File: src/rtl/uart_baud_pkg.sv
// Shared encodings, widths and helpers for the fractional baud generator.
// Latency: n/a (types, constants and constant functions only).
// Backpressure: n/a.
package uart_baud_pkg;

  localparam int DIV_INT_W_DEF  = 16;
  localparam int DIV_FRAC_W_DEF = 4;
  localparam int OSR_CNT_W      = 4;

  typedef enum logic [1:0] {
    OSR_X16  = 2'd0,
    OSR_X8   = 2'd1,
    OSR_X4   = 2'd2,
    OSR_RSVD = 2'd3
  } osr_e;

  // Oversample ratio as a count; the reserved encoding falls back to x16.
  function automatic logic [OSR_CNT_W:0] osr_decode(input osr_e osr);
    case (osr)
      OSR_X8:  return (OSR_CNT_W+1)'(8);
      OSR_X4:  return (OSR_CNT_W+1)'(4);
      default: return (OSR_CNT_W+1)'(16);
    endcase
  endfunction

  // Reset divisor in fixed point (integer part above frac_w fraction bits),
  // rounded to nearest: clk_hz / (baud * 16).
  function automatic int unsigned reset_div(input int unsigned clk_hz,
                                            input int unsigned baud,
                                            input int unsigned frac_w);
    logic [63:0] num;
    logic [63:0] den;
    num = 64'(clk_hz) << frac_w;
    den = 64'(baud) * 64'd16;
    return 32'((num + (den >> 1)) / den);
  endfunction

endpackage

File: src/rtl/uart_frac_divider.sv
// Clock counter plus fractional accumulator producing the oversample tick.
// Latency: tick_os registered; tick_due is the same-cycle "tick next edge" flag.
// Backpressure: none; en=0 or clear holds counter and accumulator at zero.
module uart_frac_divider #(
  parameter int DIV_INT_W  = 16,
  parameter int DIV_FRAC_W = 4
) (
  input  logic                  clk,
  input  logic                  rst_n,
  input  logic                  en,
  input  logic                  clear,
  input  logic [DIV_INT_W-1:0]  div_int,
  input  logic [DIV_FRAC_W-1:0] div_frac,
  output logic                  tick_due,
  output logic                  tick_os
);

  logic [DIV_INT_W-1:0]  cnt_q, cnt_d;
  logic [DIV_FRAC_W-1:0] acc_q, acc_d;
  logic                  tick_q;
  logic [DIV_FRAC_W:0]   acc_sum;
  logic [DIV_INT_W-1:0]  int_eff;
  logic [DIV_INT_W-1:0]  cnt_last;

  // The carry of this period's accumulator add stretches the period by one clock.
  assign acc_sum  = {1'b0, acc_q} + {1'b0, div_frac};
  assign int_eff  = (div_int < DIV_INT_W'(2)) ? DIV_INT_W'(2) : div_int;
  assign cnt_last = int_eff - DIV_INT_W'(1) + DIV_INT_W'(acc_sum[DIV_FRAC_W]);
  assign tick_due = en && !clear && (cnt_q == cnt_last);
  assign tick_os  = tick_q;

  // Next state: count up, wrap and commit the accumulator at end of period.
  always_comb begin
    cnt_d = cnt_q + DIV_INT_W'(1);
    acc_d = acc_q;
    if (!en || clear) begin
      cnt_d = '0;
      acc_d = '0;
    end else if (tick_due) begin
      cnt_d = '0;
      acc_d = acc_sum[DIV_FRAC_W-1:0];
    end
  end

  // Counter, accumulator and tick registers.
  always_ff @(posedge clk or negedge rst_n) begin
    if (!rst_n) begin
      cnt_q  <= '0;
      acc_q  <= '0;
      tick_q <= 1'b0;
    end else begin
      cnt_q  <= cnt_d;
      acc_q  <= acc_d;
      tick_q <= tick_due;
    end
  end

endmodule

File: src/rtl/uart_frac_baud_gen.sv
// Fractional baud generator: oversample, mid-bit and bit ticks from a shadowed config.
// Latency: all ticks registered; first tick_os P clocks after en is raised.
// Backpressure: none; new config waits in a shadow until the next bit boundary.
module uart_frac_baud_gen
  import uart_baud_pkg::*;
#(
  parameter int unsigned CLOCK_FREQ = 1600000,
  parameter int unsigned BAUD_RATE  = 10000,
  parameter int          DIV_INT_W  = DIV_INT_W_DEF,
  parameter int          DIV_FRAC_W = DIV_FRAC_W_DEF
) (
  input  logic                  clk,
  input  logic                  rst_n,
  input  logic                  en,
  input  logic                  resync,
  input  logic                  cfg_wr,
  input  logic [DIV_INT_W-1:0]  cfg_div_int,
  input  logic [DIV_FRAC_W-1:0] cfg_div_frac,
  input  logic [1:0]            cfg_osr,
  output logic                  cfg_pending,
  output logic                  tick_os,
  output logic                  tick_mid,
  output logic                  tick_bit
);

  localparam int unsigned RST_FIX = reset_div(CLOCK_FREQ, BAUD_RATE, DIV_FRAC_W);
  localparam logic [DIV_INT_W-1:0]  RST_INT  = DIV_INT_W'(RST_FIX >> DIV_FRAC_W);
  localparam logic [DIV_FRAC_W-1:0] RST_FRAC = DIV_FRAC_W'(RST_FIX);

  logic [DIV_INT_W-1:0]  act_int_q, sh_int_q;
  logic [DIV_FRAC_W-1:0] act_frac_q, sh_frac_q;
  osr_e                  act_osr_q, sh_osr_q;
  logic                  pending_q, pending_d;
  logic [OSR_CNT_W-1:0]  osr_cnt_q, osr_cnt_d;
  logic                  tick_mid_q, tick_mid_d;
  logic                  tick_bit_q, tick_bit_d;
  logic                  tick_due;
  logic                  apply;
  logic [OSR_CNT_W:0]    osr_n;
  logic [OSR_CNT_W-1:0]  osr_last;
  logic [OSR_CNT_W-1:0]  osr_mid;

  uart_frac_divider #(
    .DIV_INT_W  (DIV_INT_W),
    .DIV_FRAC_W (DIV_FRAC_W)
  ) u_div (
    .clk      (clk),
    .rst_n    (rst_n),
    .en       (en),
    .clear    (resync),
    .div_int  (act_int_q),
    .div_frac (act_frac_q),
    .tick_due (tick_due),
    .tick_os  (tick_os)
  );

  assign osr_n    = osr_decode(act_osr_q);
  assign osr_last = OSR_CNT_W'(osr_n - (OSR_CNT_W+1)'(1));
  assign osr_mid  = OSR_CNT_W'((osr_n >> 1) - (OSR_CNT_W+1)'(1));

  // Shadow is safe to apply while idle, at a bit boundary, or on a phase restart.
  assign apply     = pending_q && (resync || !en || tick_bit_q);
  assign pending_d = cfg_wr || (pending_q && !apply);

  assign cfg_pending = pending_q;
  assign tick_mid    = tick_mid_q;
  assign tick_bit    = tick_bit_q;

  // Oversample counter next state; mid/bit ticks line up with the tick_os that causes them.
  always_comb begin
    osr_cnt_d  = osr_cnt_q;
    tick_mid_d = 1'b0;
    tick_bit_d = 1'b0;
    if (!en || resync) begin
      osr_cnt_d = '0;
    end else if (tick_due) begin
      tick_mid_d = (osr_cnt_q == osr_mid);
      tick_bit_d = (osr_cnt_q == osr_last);
      osr_cnt_d  = tick_bit_d ? '0 : osr_cnt_q + OSR_CNT_W'(1);
    end
  end

  // Oversample counter and registered mid/bit ticks.
  always_ff @(posedge clk or negedge rst_n) begin
    if (!rst_n) begin
      osr_cnt_q  <= '0;
      tick_mid_q <= 1'b0;
      tick_bit_q <= 1'b0;
    end else begin
      osr_cnt_q  <= osr_cnt_d;
      tick_mid_q <= tick_mid_d;
      tick_bit_q <= tick_bit_d;
    end
  end

  // Shadow capture and apply; a write on an apply cycle lands in the shadow after the old one moves.
  always_ff @(posedge clk or negedge rst_n) begin
    if (!rst_n) begin
      act_int_q  <= RST_INT;
      act_frac_q <= RST_FRAC;
      act_osr_q  <= OSR_X16;
      sh_int_q   <= RST_INT;
      sh_frac_q  <= RST_FRAC;
      sh_osr_q   <= OSR_X16;
      pending_q  <= 1'b0;
    end else begin
      if (cfg_wr) begin
        sh_int_q  <= cfg_div_int;
        sh_frac_q <= cfg_div_frac;
        sh_osr_q  <= osr_e'(cfg_osr);
      end
      if (apply) begin
        act_int_q  <= sh_int_q;
        act_frac_q <= sh_frac_q;
        act_osr_q  <= sh_osr_q;
      end
      pending_q <= pending_d;
    end
  end

endmodule

File: config.mk
export PLATFORM = ihp-sg13g2
export DESIGN_NAME = uart_frac_baud_gen
export DESIGN_NICKNAME = d
export VERILOG_FILES = /design/src/rtl/uart_baud_pkg.sv /design/src/rtl/uart_frac_divider.sv /design/src/rtl/uart_frac_baud_gen.sv
export SDC_FILE = /design/constraint.sdc
export NUM_CORES = 1
export LEC_CHECK = 0
export ABC_AREA = 1
export ABC_CLOCK_PERIOD_IN_PS = 4600
export BUFFER_PORTS_ARGS = -buffer_cell sg13g2_buf_2
export CORE_MARGIN = 22
export CORE_UTILIZATION = 30
export DETAILED_ROUTE_END_ITERATION = 8
export GPL_TIMING_DRIVEN = 0
export PLACE_DENSITY = 0.53
export SYNTH_ARGS = -nofsm -noshare
export SYNTH_HDL_FRONTEND = slang
export SYNTH_HIERARCHICAL = 1
export SYNTH_SLANG_ARGS = --single-unit
File: constraint.sdc
create_clock -name clk -period 4.6 [get_ports clk]
set_input_delay 1.15 -clock clk [delete_from_list [all_inputs] [get_ports clk]]
set_output_delay 1.15 -clock clk [all_outputs]
set_load 0.01 [all_outputs]
==> metrics list, run 1 <==
- The run finished, with violations left.
- The checks that failed: fanout limit.
- The share of total power dissipated in the clock network is 40.6%.
- The finished layout holds 550 standard cells, fillers aside.
* Endpoint required time on the critical path: 4.78 ns
* Number of vias in the routed layout: 2992
* CTS-repair resized insts: 0
- Total negative setup slack: 0 ns
* Type of element capturing the critical path: flip-flop
* Post-CTS setup buffers: 0
- Number of top-level pins: 31
- Headroom to the max-slew limit came out at 89.7%.
- Of all cell types, the one taking the most synthesized area is sg13g2_dfrbpq_1.
- Largest stage delay, worst path: 0.17 ns
* Buffers added on ports: 29
- Biggest area contributors in the synthesized netlist: sg13g2_dfrbpq_1, sg13g2_nand2_1, sg13g2_o21ai_1
* Synthesized instance count: 471
- Count of pins over their slew limit: 0
- Post-synthesis area per instance: 14.8 µm²
- Counting every sink on the clock net gives 72.
* Initial detailed-routing violation count: 102
* Internal power consumption: 1.50 mW
- For this configuration, the core starts out at a cell density of 30.4%.
- Classification of the worst-slack hold path: reg -> reg
- Across every metal layer, demand over resource in global routing totals 4.29%.
* Syn Nets: 498
* Initial antenna violation count: 0
- Seq/Total Area, Yosys: 50.5%
- Including well taps, the total number of placed cells is 525.
* Peak VDD IR: 2720 µV
- The floorplan has 40 rows.
- Largest clock skew in the final design: 0.0143 ns
- Routability-driven placement finished with a final weighted congestion of 0.491.
* Most common flop cell mapped by yosys: sg13g2_dfrbpq_1
- In this run the biggest area consumer among cell types represents 50.5% of the synthesized area.
* Width of the die: 197 µm
* Clock slew at reported path FFs: 0.03 ns
* Post-CTS Hold Buffers: 0
* Die span in y: 197 µm
- Core area: 23000 µm²
- For this run, the top clock speed supported by timing is 341 MHz.
- Finish-stage setup viols: 0
* WL per Instance: 21.0 µm
- Die area: 38700 µm²
* Netlist area before placement: 6990 µm²
* Worst Path Max Fanout: 8
* Antenna violation net count after detailed routing: 0
* Slowest cell on crit path: sg13g2_buf_1
* Maximum clock path buffer count: 2
* Worst Setup Path Type: in -> reg
* DRT Wirelength: 11.6 mm
* Antenna diode count: 0
* Number of global-route vias before repair: 3174
- Cell seen most often among critical-path stages: sg13g2_nand2_1
- Later-pin clock latency in the skew report: 0.30 ns
- The root buffer cell chosen for the clock tree is sg13g2_buf_8.
- CP cell instances: buf_2 > nor2b_1 > buf_4 > buf_1 > nand2_1 > nor2_1 > nand2_1 > nor2_1 > nand2_1 > nor2b_1 > nand2_1 > nor2_1 > nand2_1 > nor2b_1 > nand3_1 > nor2b_2 > nand2_2 > inv_1 > nor2b_1 > nand2_1 > nor2b_1 > nand2_1 > nand2_1 > nor2_1
- The number of clock buffers added by TritonCTS is 17.
* Wire length of the first global-routing pass: 19.0 mm
- Switching pwr: 0.335 mW
- STA puts the critical path data arrival time at 3.11 ns.
* Largest net degree at the start of global routing: 17
- The first TritonRoute pass finished after 4 iterations.
- After synthesis the netlist holds a flip-flop and latch count of 72.
- Setup repair after global routing left no endpoint under its margin.
- The max-fanout violation count came to 1.
- Max-cap violation count: 0
- Syn. warnings: 4
* Ratio of final minimum period to clock period: 63.7%
- Clock tree from TritonCTS: built
- Placed wire-length estimate after detailed placement: 9.07 mm
- Dividing the detail-routed via count by the number of cells gives 5.44.
- The worst setup path is launched from a primary input.
- Cells with a size suffix above 1 make up 19.3% of the layout.
- Buf+Inv Stages, Crit Path: 4
- Combinational fraction of design power: 8.9%
- The net count of the finished layout is 571.
- For this design the static power due to leakage is 968 nW.
* Number of distinct library cells after synthesis: 29
- Power density over the cells: 223 nW/µm²
- Slew at the pin closest to its max-slew limit: 0.258 ns
- N_taps: 0
* Clock period minus final worst setup slack: 2.93 ns
- Sequential fraction of design power: 50.6%
- Switching power as a share of total power: 18.3%
- For this run, design rule violations remaining after detail routing come to 0.
* Largest delay contributor family on the critical path: simple AND/OR/NAND/NOR gates
- Total congestion overflow after global routing: 0
- Area growth from synthesis to layout: 17.7%
* Hold Violations, Final: 0
- In this run the number of H-tree levels came out at 4.
## cell families (layout without fill, tap and decap cells)
| logic type | after synthesis | after routing | share of synthesized area (%) |
|---|---|---|---|
| AOI/OAI and AO/OA | 57 | 57 | 7.45 |
| DFF | 72 | 72 | 50.5 |
| xor gates and xnor gates | 9 | 9 | 1.87 |
| buffers and inverters | 77 | 156 | 8.91 |
| and+or+nand+nor | 256 | 256 | 31.3 |
## final timing paths
| check | start | end | slack, ns | cells past startpoint |
|---|---|---|---|---|
| setup reg to reg | act_int_q[4] | osr_cnt_q[2] | 1.78 | 24 |
| max in group asynchronous | rst_n | act_int_q[7] | 2.61 | 5 |
| min in group asynchronous | rst_n | u_div/cnt_q[14] | 1.37 | 3 |
| hold / removal | sh_int_q[4] | sh_int_q[4] | 0.29 | 2 |
| hold reg to reg | sh_int_q[4] | sh_int_q[4] | 0.29 | 2 |
| setup / recovery | en | osr_cnt_q[2] | 1.67 | 24 |
## stage by stage
step	instance area [µm²]	hold WS [ns]	setup WS [ns]	total power [mW]	util [%]
floorplan	6990	0.269	1.98	1.05	-
global placement	7250	0.288	1.51	1.09	31.5
detailed placement	7430	0.290	1.35	1.10	32.3
CTS	8220	0.299	1.64	1.85	35.7
global route	8220	0.308	1.32	1.90	35.7
finish	8220	0.294	1.67	1.83	35.7
## Yosys cell counts (all sizes together), types with 3 or more instances
library cell / count
nand4: 4
dfrbpq: 72
o21ai: 44
nand2: 135
nand3: 27
nor2: 51
xor2: 3
a21oi: 12
nor3: 20
buf: 13
inv: 64
nand2b: 5
xnor2: 6
nor2b: 9
## metal layers
| layer | GRT usage [%] | wire length [µm] | vias up |
|---|---|---|---|
| Metal3 | 7.12 | 5260 | 16 |
| Metal2 | 10.4 | 6260 | 1282 |
| Metal4 | 0 | 31 | 0 |
| Metal5 | 0 | 0 | - |
| Metal1 | - | - | 1694 |
## worst min-delay path: stages (launching register included)
cell and delay (ns):
sg13g2_dfrbpq_1 0.16, sg13g2_inv_1 0.04, sg13g2_o21ai_1 0.05
## cell type report
type,instances,area (µm²)
Fill cell,1503,14800
Sequential cell,72,3530
Multi-Input combinational cell,322,2840
Clock buffer,17,749
Timing Repair Buffer,54,445
Inverter,64,361
Buffer,13,261
Clock inverter,8,43.5
## power groups by stage
stage	Combinational, mW	Sequential [mW]	Clock (mW)
2_1_floorplan	0.120	0.927	0
3_3_place_gp	0.154	0.934	0
3_5_place_dp	0.163	0.934	0
4_1_cts	0.164	0.927	0.759
5_1_grt	0.185	0.931	0.783
6_report	0.162	0.927	0.743
## state kept, by name, indices dropped and copies added, names as in the netlist, 2 cells and up
name,flops
u_div/cnt_q,16
osr_cnt_q,4
sh_frac_q,4
act_osr_q,2
sh_int_q,16
u_div/acc_q,4
sh_osr_q,2
act_frac_q,4
act_int_q,16
## layout by cell type, fill, tap and decap left out, drive strengths merged, types with 2 or more instances in the layout
cell type  count
buf           84
dfrbpq        72
nor2          51
xor2           3
xnor2          6
nand2b         5
or2            2
a21oi         12
inv           72
nand2        135
nor2b          9
nor3          20
nand3         27
o21ai         44
nand4          4
and3           2
Note: power is estimated with default switching activity, not from simulation.
==> run 2: changes to the inputs <==
--- a/config.mk
+++ b/config.mk
@@ -6,7 +6,7 @@
 export NUM_CORES = 1
 export LEC_CHECK = 0
 export ABC_AREA = 1
-export ABC_CLOCK_PERIOD_IN_PS = 4600
+export ABC_CLOCK_PERIOD_IN_PS = 2900
 export BUFFER_PORTS_ARGS = -buffer_cell sg13g2_buf_2
 export CORE_MARGIN = 22
 export CORE_UTILIZATION = 30
==> constraint.sdc (replaced) <==
create_clock -name clk -period 2.9 [get_ports clk]
set_input_delay 0.725 -clock clk [delete_from_list [all_inputs] [get_ports clk]]
set_output_delay 0.725 -clock clk [all_outputs]
set_load 0.01 [all_outputs]
==> run 2 against run 1 <==
Net effect: the run still ends with fanout limit unresolved; global-route usage stayed put; die area stayed put; power is 59% higher; wire length is 0.59% higher; highest routed layer unchanged; critical path depth is 2 lower; final area is 1.3% higher.
==> metrics list, run 2 (synthesis results as in run 1) <==
- Setup slack, reg-to-reg: 0.30 ns (was 1.78 ns)
* CTS root buffer: sg13g2_buf_8 (unchanged)
* Placement row count: 40 (unchanged)
- Slew at the pin closest to its max-slew limit: 0.254 ns (was 0.258 ns)
* Worst Hold Launch: sh_int_q[5] (was sh_int_q[4])
- FF-to-FF path depth: 22 (was 24)
* Top Metal Used: Metal4 (unchanged)
- The wire length on Metal4 is 94 µm (was 31 µm).
- Width of the die: 197 µm (unchanged)
- Area growth from synthesis to layout: 19.2% (was 17.7%)
- Antenna violation net count after detailed routing: 0 (unchanged)
* N_taps: 0 (unchanged)
- Antenna diode count: 0 (unchanged)
- The number of endpoints with negative hold slack in the final report was 0 (unchanged).
- The total length of routed Metal3 wires was 5.27 mm (was 5.26 mm).
- Post-CTS Hold Buffers: 0 (unchanged)
* Core area: 23000 µm² (unchanged)
- The final critical path takes up 89.5% of the cycle.
* Critical path launch point: act_frac_q[0] (was en)
- The ratio of cells with drive above 1 in the final layout is 19.7% (was 19.3%).
- Static timing analysis puts the maximum clock frequency at 385 MHz.
- The number of DRC markers after the initial detailed-route iteration was 108 (was 102).
* Type of element capturing the critical path: flip-flop (unchanged)
- Max-cap violation count: 0 (unchanged)
- The floorplan die area is 38700 µm² (unchanged).
- Finished Cell Area: 8330 µm² (was 8220 µm²)
- Most common cell after layout, fill and taps aside: sg13g2_nand2_1 (unchanged)
* Registers with the most flip-flops: act_int_q: 16 flops, sh_int_q: 16 flops, u_div/cnt_q: 16 flops (unchanged)
- The area taken by multi-input logic gates was 2840 µm² (about the same).
* H-Tree Depth: 4 (unchanged)
- The worst-case hold path end point is sh_int_q[5] (was sh_int_q[4]).
- DRC Markers: 0 (unchanged)
- Reg-to-Reg Start: act_frac_q[0] (was act_int_q[4])
- RSZ-0062 raised after global routing: false (unchanged)
- The total I/O pin count came to 31 (unchanged).
* Number of max-fanout violations in the final report: 1 (unchanged)
- WL per Instance: 20.6 µm (was 21.0 µm)
- The aggregate negative setup slack is 0 ns (unchanged).
* Minimum hold slack: 0.292 ns (was 0.294 ns)
* Worst-case headroom to the max-slew limit: 89.9% (was 89.7%)
- Placed standard-cell area: 7430 µm² (unchanged)
- The worst voltage drop across the vdd grid is 4270 µV (was 2720 µV).
- The detailed placement HPWL was 9.07 mm (unchanged).
- Power density over the cells: 350 nW/µm² (was 223 nW/µm²)
* Buffers added on ports: 29 (unchanged)
- Largest clock skew in the final design: 0.0135 ns (was 0.0143 ns)
- The clock-pin slew on the worst setup and hold paths was 0.03 ns (about the same).
- The total number of clock tree sinks came to 72 (unchanged).
- The wire length of the first global-routing pass came to 19.0 mm (unchanged).
* Type of element launching the critical path: flip-flop (was primary input)
- The initial core utilization is 30.4% (unchanged).
* Wire length on Metal2: 6.26 mm (about the same)
- DRT Wirelength: 11.6 mm (about the same)
* Leakage: 961 nW (was 968 nW)
- The clock latency reported for the late side of the worst-skew pair came to 0.30 ns (about the same).
- Initial antenna violation count: 0 (unchanged)
* Total power: 2.91 mW (was 1.83 mW)
- Total number of nets in the final design: 584 (was 571)
* Global router's overall resource usage: 4.29% (unchanged)
- Worst Slack Setup Final: 0.304 ns (was 1.67 ns)
- Clock tree from TritonCTS: built (unchanged)
* Worst R2R End: u_div/acc_q[1] (was osr_cnt_q[2])
- The die height was 197 µm (unchanged).
- Total clock buffers created by CTS: 17 (unchanged)
* Number of vias in the routed layout: 3034 (was 2992)
* Finish-stage setup viols: 0 (unchanged)
* Worst Path Max Fanout: 8 (unchanged)
* Failing checks: fanout limit (unchanged)
* Largest net degree at the start of global routing: 17 (unchanged)
- Filler cells: 1503 (unchanged)
- Area occupied by registers: 3530 µm² (about the same)
* Final weighted congestion in routability-driven placement: 0.491 (unchanged)
- The required time of the critical path was 3.07 ns (was 4.78 ns).
* Worst Setup Path Type: reg -> reg (was in -> reg)
* Number of global-route vias before repair: 3174 (unchanged)
- Top library cells by usage in the layout, fill and taps aside: sg13g2_nand2_1, sg13g2_dfrbpq_1, sg13g2_inv_1, sg13g2_o21ai_1 (was sg13g2_nand2_1, sg13g2_dfrbpq_1, sg13g2_inv_1, sg13g2_o21ai_1, sg13g2_nor2_1)
* DR pass1 iterations: 4 (unchanged)
- Crit path DAT: 2.77 ns (was 3.11 ns)
- Count of pins over their slew limit: 0 (unchanged)
- The detail-routed via count per cell came to 5.39 (was 5.44).
- Classification of the worst-slack hold path: reg -> reg (unchanged)
- The cell depth of the worst min-delay path came to 2 (unchanged).
- Total congestion overflow after global routing: 0 (unchanged)
* Status: finished with violations (unchanged)
* Maximum clock path buffer count: 2 (unchanged)
- The pre-CTS setup slack is 0.0653 ns (was 1.35 ns).
- Clock period minus final worst setup slack: 2.60 ns
run 2: repair_timing:
action | CTS | global route
resized for setup | 0 | 5
endpoints found under the setup margin | 0 | 22
setup buffers | 0 | 13
run 2: routing by layer:
metal,vias to the layer above,GRT usage (%)
Metal1,1723,-
Metal5,-,0
Metal3,24,7.12
Metal2,1287,10.4
Metal4,0,0
run 2: critical path: stages (launching register included):
cell             delay [ns]
sg13g2_dfrbpq_1        0.21
sg13g2_nand2_1         0.07
sg13g2_o21ai_1         0.09
sg13g2_nand2_1         0.07
sg13g2_nand2_2         0.06
sg13g2_nand2_2         0.05
sg13g2_nand4_1         0.20
sg13g2_nor3_2          0.17
sg13g2_nand4_1         0.19
sg13g2_nor2_2          0.12
sg13g2_nand3_1         0.15
sg13g2_buf_1           0.10
sg13g2_nand2_1         0.03
sg13g2_nand2_1         0.07
sg13g2_xnor2_1         0.11
sg13g2_nor3_2          0.08
sg13g2_nand2_2         0.15
sg13g2_buf_1           0.11
sg13g2_nand2_2         0.05
sg13g2_buf_8           0.08
sg13g2_buf_1           0.19
sg13g2_nand2_2         0.09
sg13g2_nand2_2         0.03
run 2: worst max-delay path by stage:
stage | to | slack [ns] | cells past startpoint
floorplan | osr_cnt_q[2] | 0.58 | 24
global placement | tick_bit | 0.06 | 23
detailed placement | osr_cnt_q[2] | 0.07 | 24
CTS | osr_cnt_q[2] | 0.04 | 24
global route | osr_cnt_q[3] | 0.0004 | 23
finish | u_div/acc_q[1] | 0.30 | 22
run 2: power breakdown:
part | switching [mW] | internal [mW] | total [mW]
Clock | 0.346 | 0.833 | 1.18
Combinational | 0.147 | 0.115 | 0.262
Sequential | 0.0398 | 1.43 | 1.47
Total | 0.533 | 2.38 | 2.91
run 2: final cells by class:
type / instances / area share, %
clock inverter: 8 / 0.523
multi-input combinational: 322 / 34.1
buffer: 13 / 3.14
clock buffer: 17 / 9.00
timing repair buffer: 67 / 6.47
inverter: 64 / 4.36
sequential: 72 / 42.4
run 2: metrics by stage:
stage / instances / util (%)
final: 563 / 36.2
after global routing: 563 / 36.2
after CTS: 550 / 35.7
after detailed placement: 525 / 32.3
after global placement: 500 / 31.5
after floorplan: 471 / -
==> run 3: changes to the inputs <==
--- a/config.mk
+++ b/config.mk
@@ -8,11 +8,10 @@
 export ABC_AREA = 1
 export ABC_CLOCK_PERIOD_IN_PS = 2900
 export BUFFER_PORTS_ARGS = -buffer_cell sg13g2_buf_2
-export CORE_MARGIN = 22
-export CORE_UTILIZATION = 30
+export CORE_UTILIZATION = 55
 export DETAILED_ROUTE_END_ITERATION = 8
 export GPL_TIMING_DRIVEN = 0
-export PLACE_DENSITY = 0.53
+export PLACE_DENSITY = 0.83
 export SYNTH_ARGS = -nofsm -noshare
 export SYNTH_HDL_FRONTEND = slang
 export SYNTH_HIERARCHICAL = 1
==> run 3 against run 2 <==
Net effect: clock skew fell by 0.0077 ns; hold slack improved by 0.0045 ns; sequential share of layout area rose by 1.9 points; final area fell by 4.5%; die area fell by 44%; global-route usage rose by 3.4 points; the run still ends with fanout limit unresolved; final cell count fell by 0.18%; non-clock buffer count fell by 1; power fell by 17%; count of clock-buffer cells in the layout did not move; wire length fell by 0.51%.
==> metrics list, run 3 (synthesis results as in run 1) <==
* N_taps: 0 (unchanged)
- The total leakage power was 326 nW (was 961 nW).
- Failing checks: fanout limit (unchanged)
- The initial antenna violation count came to 0 (unchanged).
- Registers with the most flip-flops: act_int_q: 16 flops, sh_int_q: 16 flops, u_div/cnt_q: 16 flops (unchanged).
- Cell seen most often among critical-path stages: sg13g2_nand2_2 (unchanged)
- The number of CTS-inserted buffers was 17 (unchanged).
* Setup slack after placement: 0.0558 ns (was 0.0653 ns)
* Setup slack, reg-to-reg: 0.27 ns (was 0.30 ns)
* Power density over the cells: 305 nW/µm² (was 350 nW/µm²)
* Top library cells by usage in the layout, fill and taps aside: sg13g2_nand2_1, sg13g2_dfrbpq_1, sg13g2_inv_1, sg13g2_o21ai_1, sg13g2_nor2_1 (was sg13g2_nand2_1, sg13g2_dfrbpq_1, sg13g2_inv_1, sg13g2_o21ai_1)
- The path length in cells of the critical path was 22 (unchanged).
- Placed wire-length estimate after detailed placement: 8.76 mm (was 9.07 mm)
- The max-fanout violation count was 1 (unchanged).
* Clock tree from TritonCTS: built (unchanged)
- Hold Violations, Final: 0 (unchanged)
- Core area: 12300 µm² (was 23000 µm²)
- The type of element capturing the critical path is a flip-flop (unchanged).
- Minimum hold slack: 0.296 ns (was 0.292 ns)
* Buf+Inv Stages, Crit Path: 5 (was 4)
- Endpoint of the worst setup timing path: u_div/acc_q[1] (unchanged)
- Placement row count: 29 (was 40)
- Reg-to-Reg Start: act_int_q[4] (was act_frac_q[0])
- H-Tree Depth: 4 (unchanged)
* Clk sink count: 72 (unchanged)
- Total negative setup slack: 0 ns (unchanged)
* Layout Cells excl Fill: 562 (was 563)
- The clock-pin slew on the worst setup and hold paths came to 0.03 ns (about the same).
- The final max-slew violation count came to 0 (unchanged).
* Worst Path Max Fanout: 8 (unchanged)
- Detail Route Metal4 WL: 379 µm (was 94 µm)
* Highest attainable clock frequency: 380 MHz (was 385 MHz)
- Worst Slack Setup Final: 0.270 ns (was 0.304 ns)
- Crit path DAT: 2.85 ns (was 2.77 ns)
- The highest cell delay on the worst timing path was 0.24 ns (was 0.21 ns).
* Final weighted congestion in routability-driven placement: 0.487 (was 0.491)
* DR pass1 iterations: 4 (unchanged)
- Die span in y: 148 µm (was 197 µm)
- Worst R2R End: u_div/acc_q[1] (unchanged)
* WL per Instance: 20.6 µm (about the same)
* Most common cell after layout, fill and taps aside: sg13g2_nand2_1 (unchanged)
* Initial detailed-routing violation count: 202 (was 108)
- The total via count after detailed routing came to 3198 (was 3034).
- Largest net degree at the start of global routing: 17 (unchanged)
- Endpoint required time on the critical path: 3.12 ns (was 3.07 ns)
* Slowest cell on crit path: sg13g2_nand4_1 (was sg13g2_dfrbpq_1)
- Antenna violation net count after detailed routing: 0 (unchanged)
- Max-cap violation count: 0 (unchanged)
- Later-pin clock latency in the skew report: 0.34 ns (was 0.30 ns)
- Wire length on Metal2: 6.52 mm (was 6.26 mm)
* Final core utilization: 64.6% (was 36.2%)
- The class of the most critical setup path is reg -> reg (unchanged).
- Antenna diode count: 0 (unchanged)
- Maximum clock path buffer count: 2 (unchanged)
- Finish-stage setup viols: 0 (unchanged)
* Global router's overall resource usage: 7.70% (was 4.29%)
- Status: finished with violations (unchanged)
* DRC Markers: 0 (unchanged)
- Total number of nets in the final design: 583 (was 584)
- Buffers added on ports: 29 (unchanged)
- Number of top-level pins: 31 (unchanged)
- The actual transition at the worst max-transition pin came to 0.255 ns (was 0.254 ns).
- The floorplan die area came to 21800 µm² (was 38700 µm²).
* Width of the die: 148 µm (was 197 µm)
- FF-to-FF path depth: 22 (unchanged)
- The total length of routed Metal3 wires was 4.64 mm (was 5.27 mm).
- CTS root buffer: sg13g2_buf_4 (was sg13g2_buf_8)
* Type of element launching the critical path: flip-flop (unchanged)
- CP cell instances: inv_2 > nand3_1 > nor2_2 > nand2_2 > nand2_2 > nand4_1 > nor3_2 > nand4_1 > nor2_2 > nand3_1 > buf_1 > nand3_1 > nor2b_1 > nand3_1 > nor2b_2 > nand2_2 > buf_1 > nand2_2 > buf_8 > buf_1 > nand2_2 > nand2_2 (was nand2_1 > o21ai_1 > nand2_1 > nand2_2 > nand2_2 > nand4_1 > nor3_2 > nand4_1 > nor2_2 > nand3_1 > buf_1 > nand2_1 > nand2_1 > xnor2_1 > nor3_2 > nand2_2 > buf_1 > nand2_2 > buf_8 > buf_1 > nand2_2 > nand2_2).
* Classification of the worst-slack hold path: reg -> reg (unchanged)
- The wire length of the first global-routing pass came to 18.9 mm (was 19.0 mm).
- The ratio of cells with drive above 1 in the final layout came to 19.2% (was 19.7%).
- DRT Wirelength: 11.6 mm (about the same)
- Total power: 2.43 mW (was 2.91 mW)
- The cell count after placement is 524 (was 525).
- The post-synthesis to final-layout area growth was 13.9% (was 19.2%).
- The final worst-path cycle share came to 90.7% (was 89.5%).
* Finished Cell Area: 7960 µm² (was 8330 µm²)
- Largest delay contributor family on the critical path: simple AND/OR/NAND/NOR gates (unchanged)
- The startpoint of the tightest hold check path is sh_int_q[12] (was sh_int_q[5]).
- The tightest slew margin relative to the limit came to 89.8% (was 89.9%).
- The final critical path time including I/O delays and setup is 2.63 ns (was 2.60 ns).
- Peak VDD IR: 3610 µV (was 4270 µV)
* Number of global-route vias before repair: 3121 (was 3174)
* Placed standard-cell area: 7420 µm² (was 7430 µm²)
- The worst-case clock skew was 0.00585 ns (was 0.0135 ns).
- The initial core utilization is 56.7% (was 30.4%).
* Average vias per placed instance: 5.69 (was 5.39)
- Critical path launch point: act_int_q[4] (was act_frac_q[0])
- The residual overflow from global routing came to 0 (unchanged).
==> run 3: routing by layer <==
metal,part of all wire [%],global-route usage (%)
Metal2,56,20.7
Metal3,40,11.2
Metal5,0.18,0
Metal4,3.3,0.0634
==> run 3: worst min-delay path by stage <==
stage | endpoint | slack (ns) | cells after the start
after global placement | sh_osr_q[0] | 0.29 | 2
after CTS | sh_int_q[2] | 0.30 | 2
after global routing | sh_int_q[1] | 0.31 | 2
final | sh_int_q[12] | 0.30 | 2
after floorplan | u_div/cnt_q[0] | 0.27 | 1
after detailed placement | sh_int_q[1] | 0.29 | 2
==> run 3: final cells by class <==
type	count	area, µm²
Fill cell	581	4350
Sequential cell	72	3530
Multi-Input combinational cell	322	2840
Timing Repair Buffer	66	533
Clock buffer	17	392
Inverter	64	363
Buffer	13	261
Clock inverter	8	43.5
==> run 3: report_power, final <==
part	switching, mW	internal, mW
Clock	0.267	0.424
Combinational	0.155	0.115
Sequential	0.0414	1.43
Total	0.464	1.97
==> run 3: tightest hold or removal path: stages, from the launching register on <==
cell,delay [ns]
sg13g2_dfrbpq_1,0.17
sg13g2_inv_1,0.04
sg13g2_o21ai_1,0.05
==> run 3: what timing repair did <==
item                                    CTS  global route
endpoints found under the setup margin    0            22
setup buffers                             0            13
hold buffers                              0             0
endpoints found under the hold margin     0             0
resized for setup                         0             1
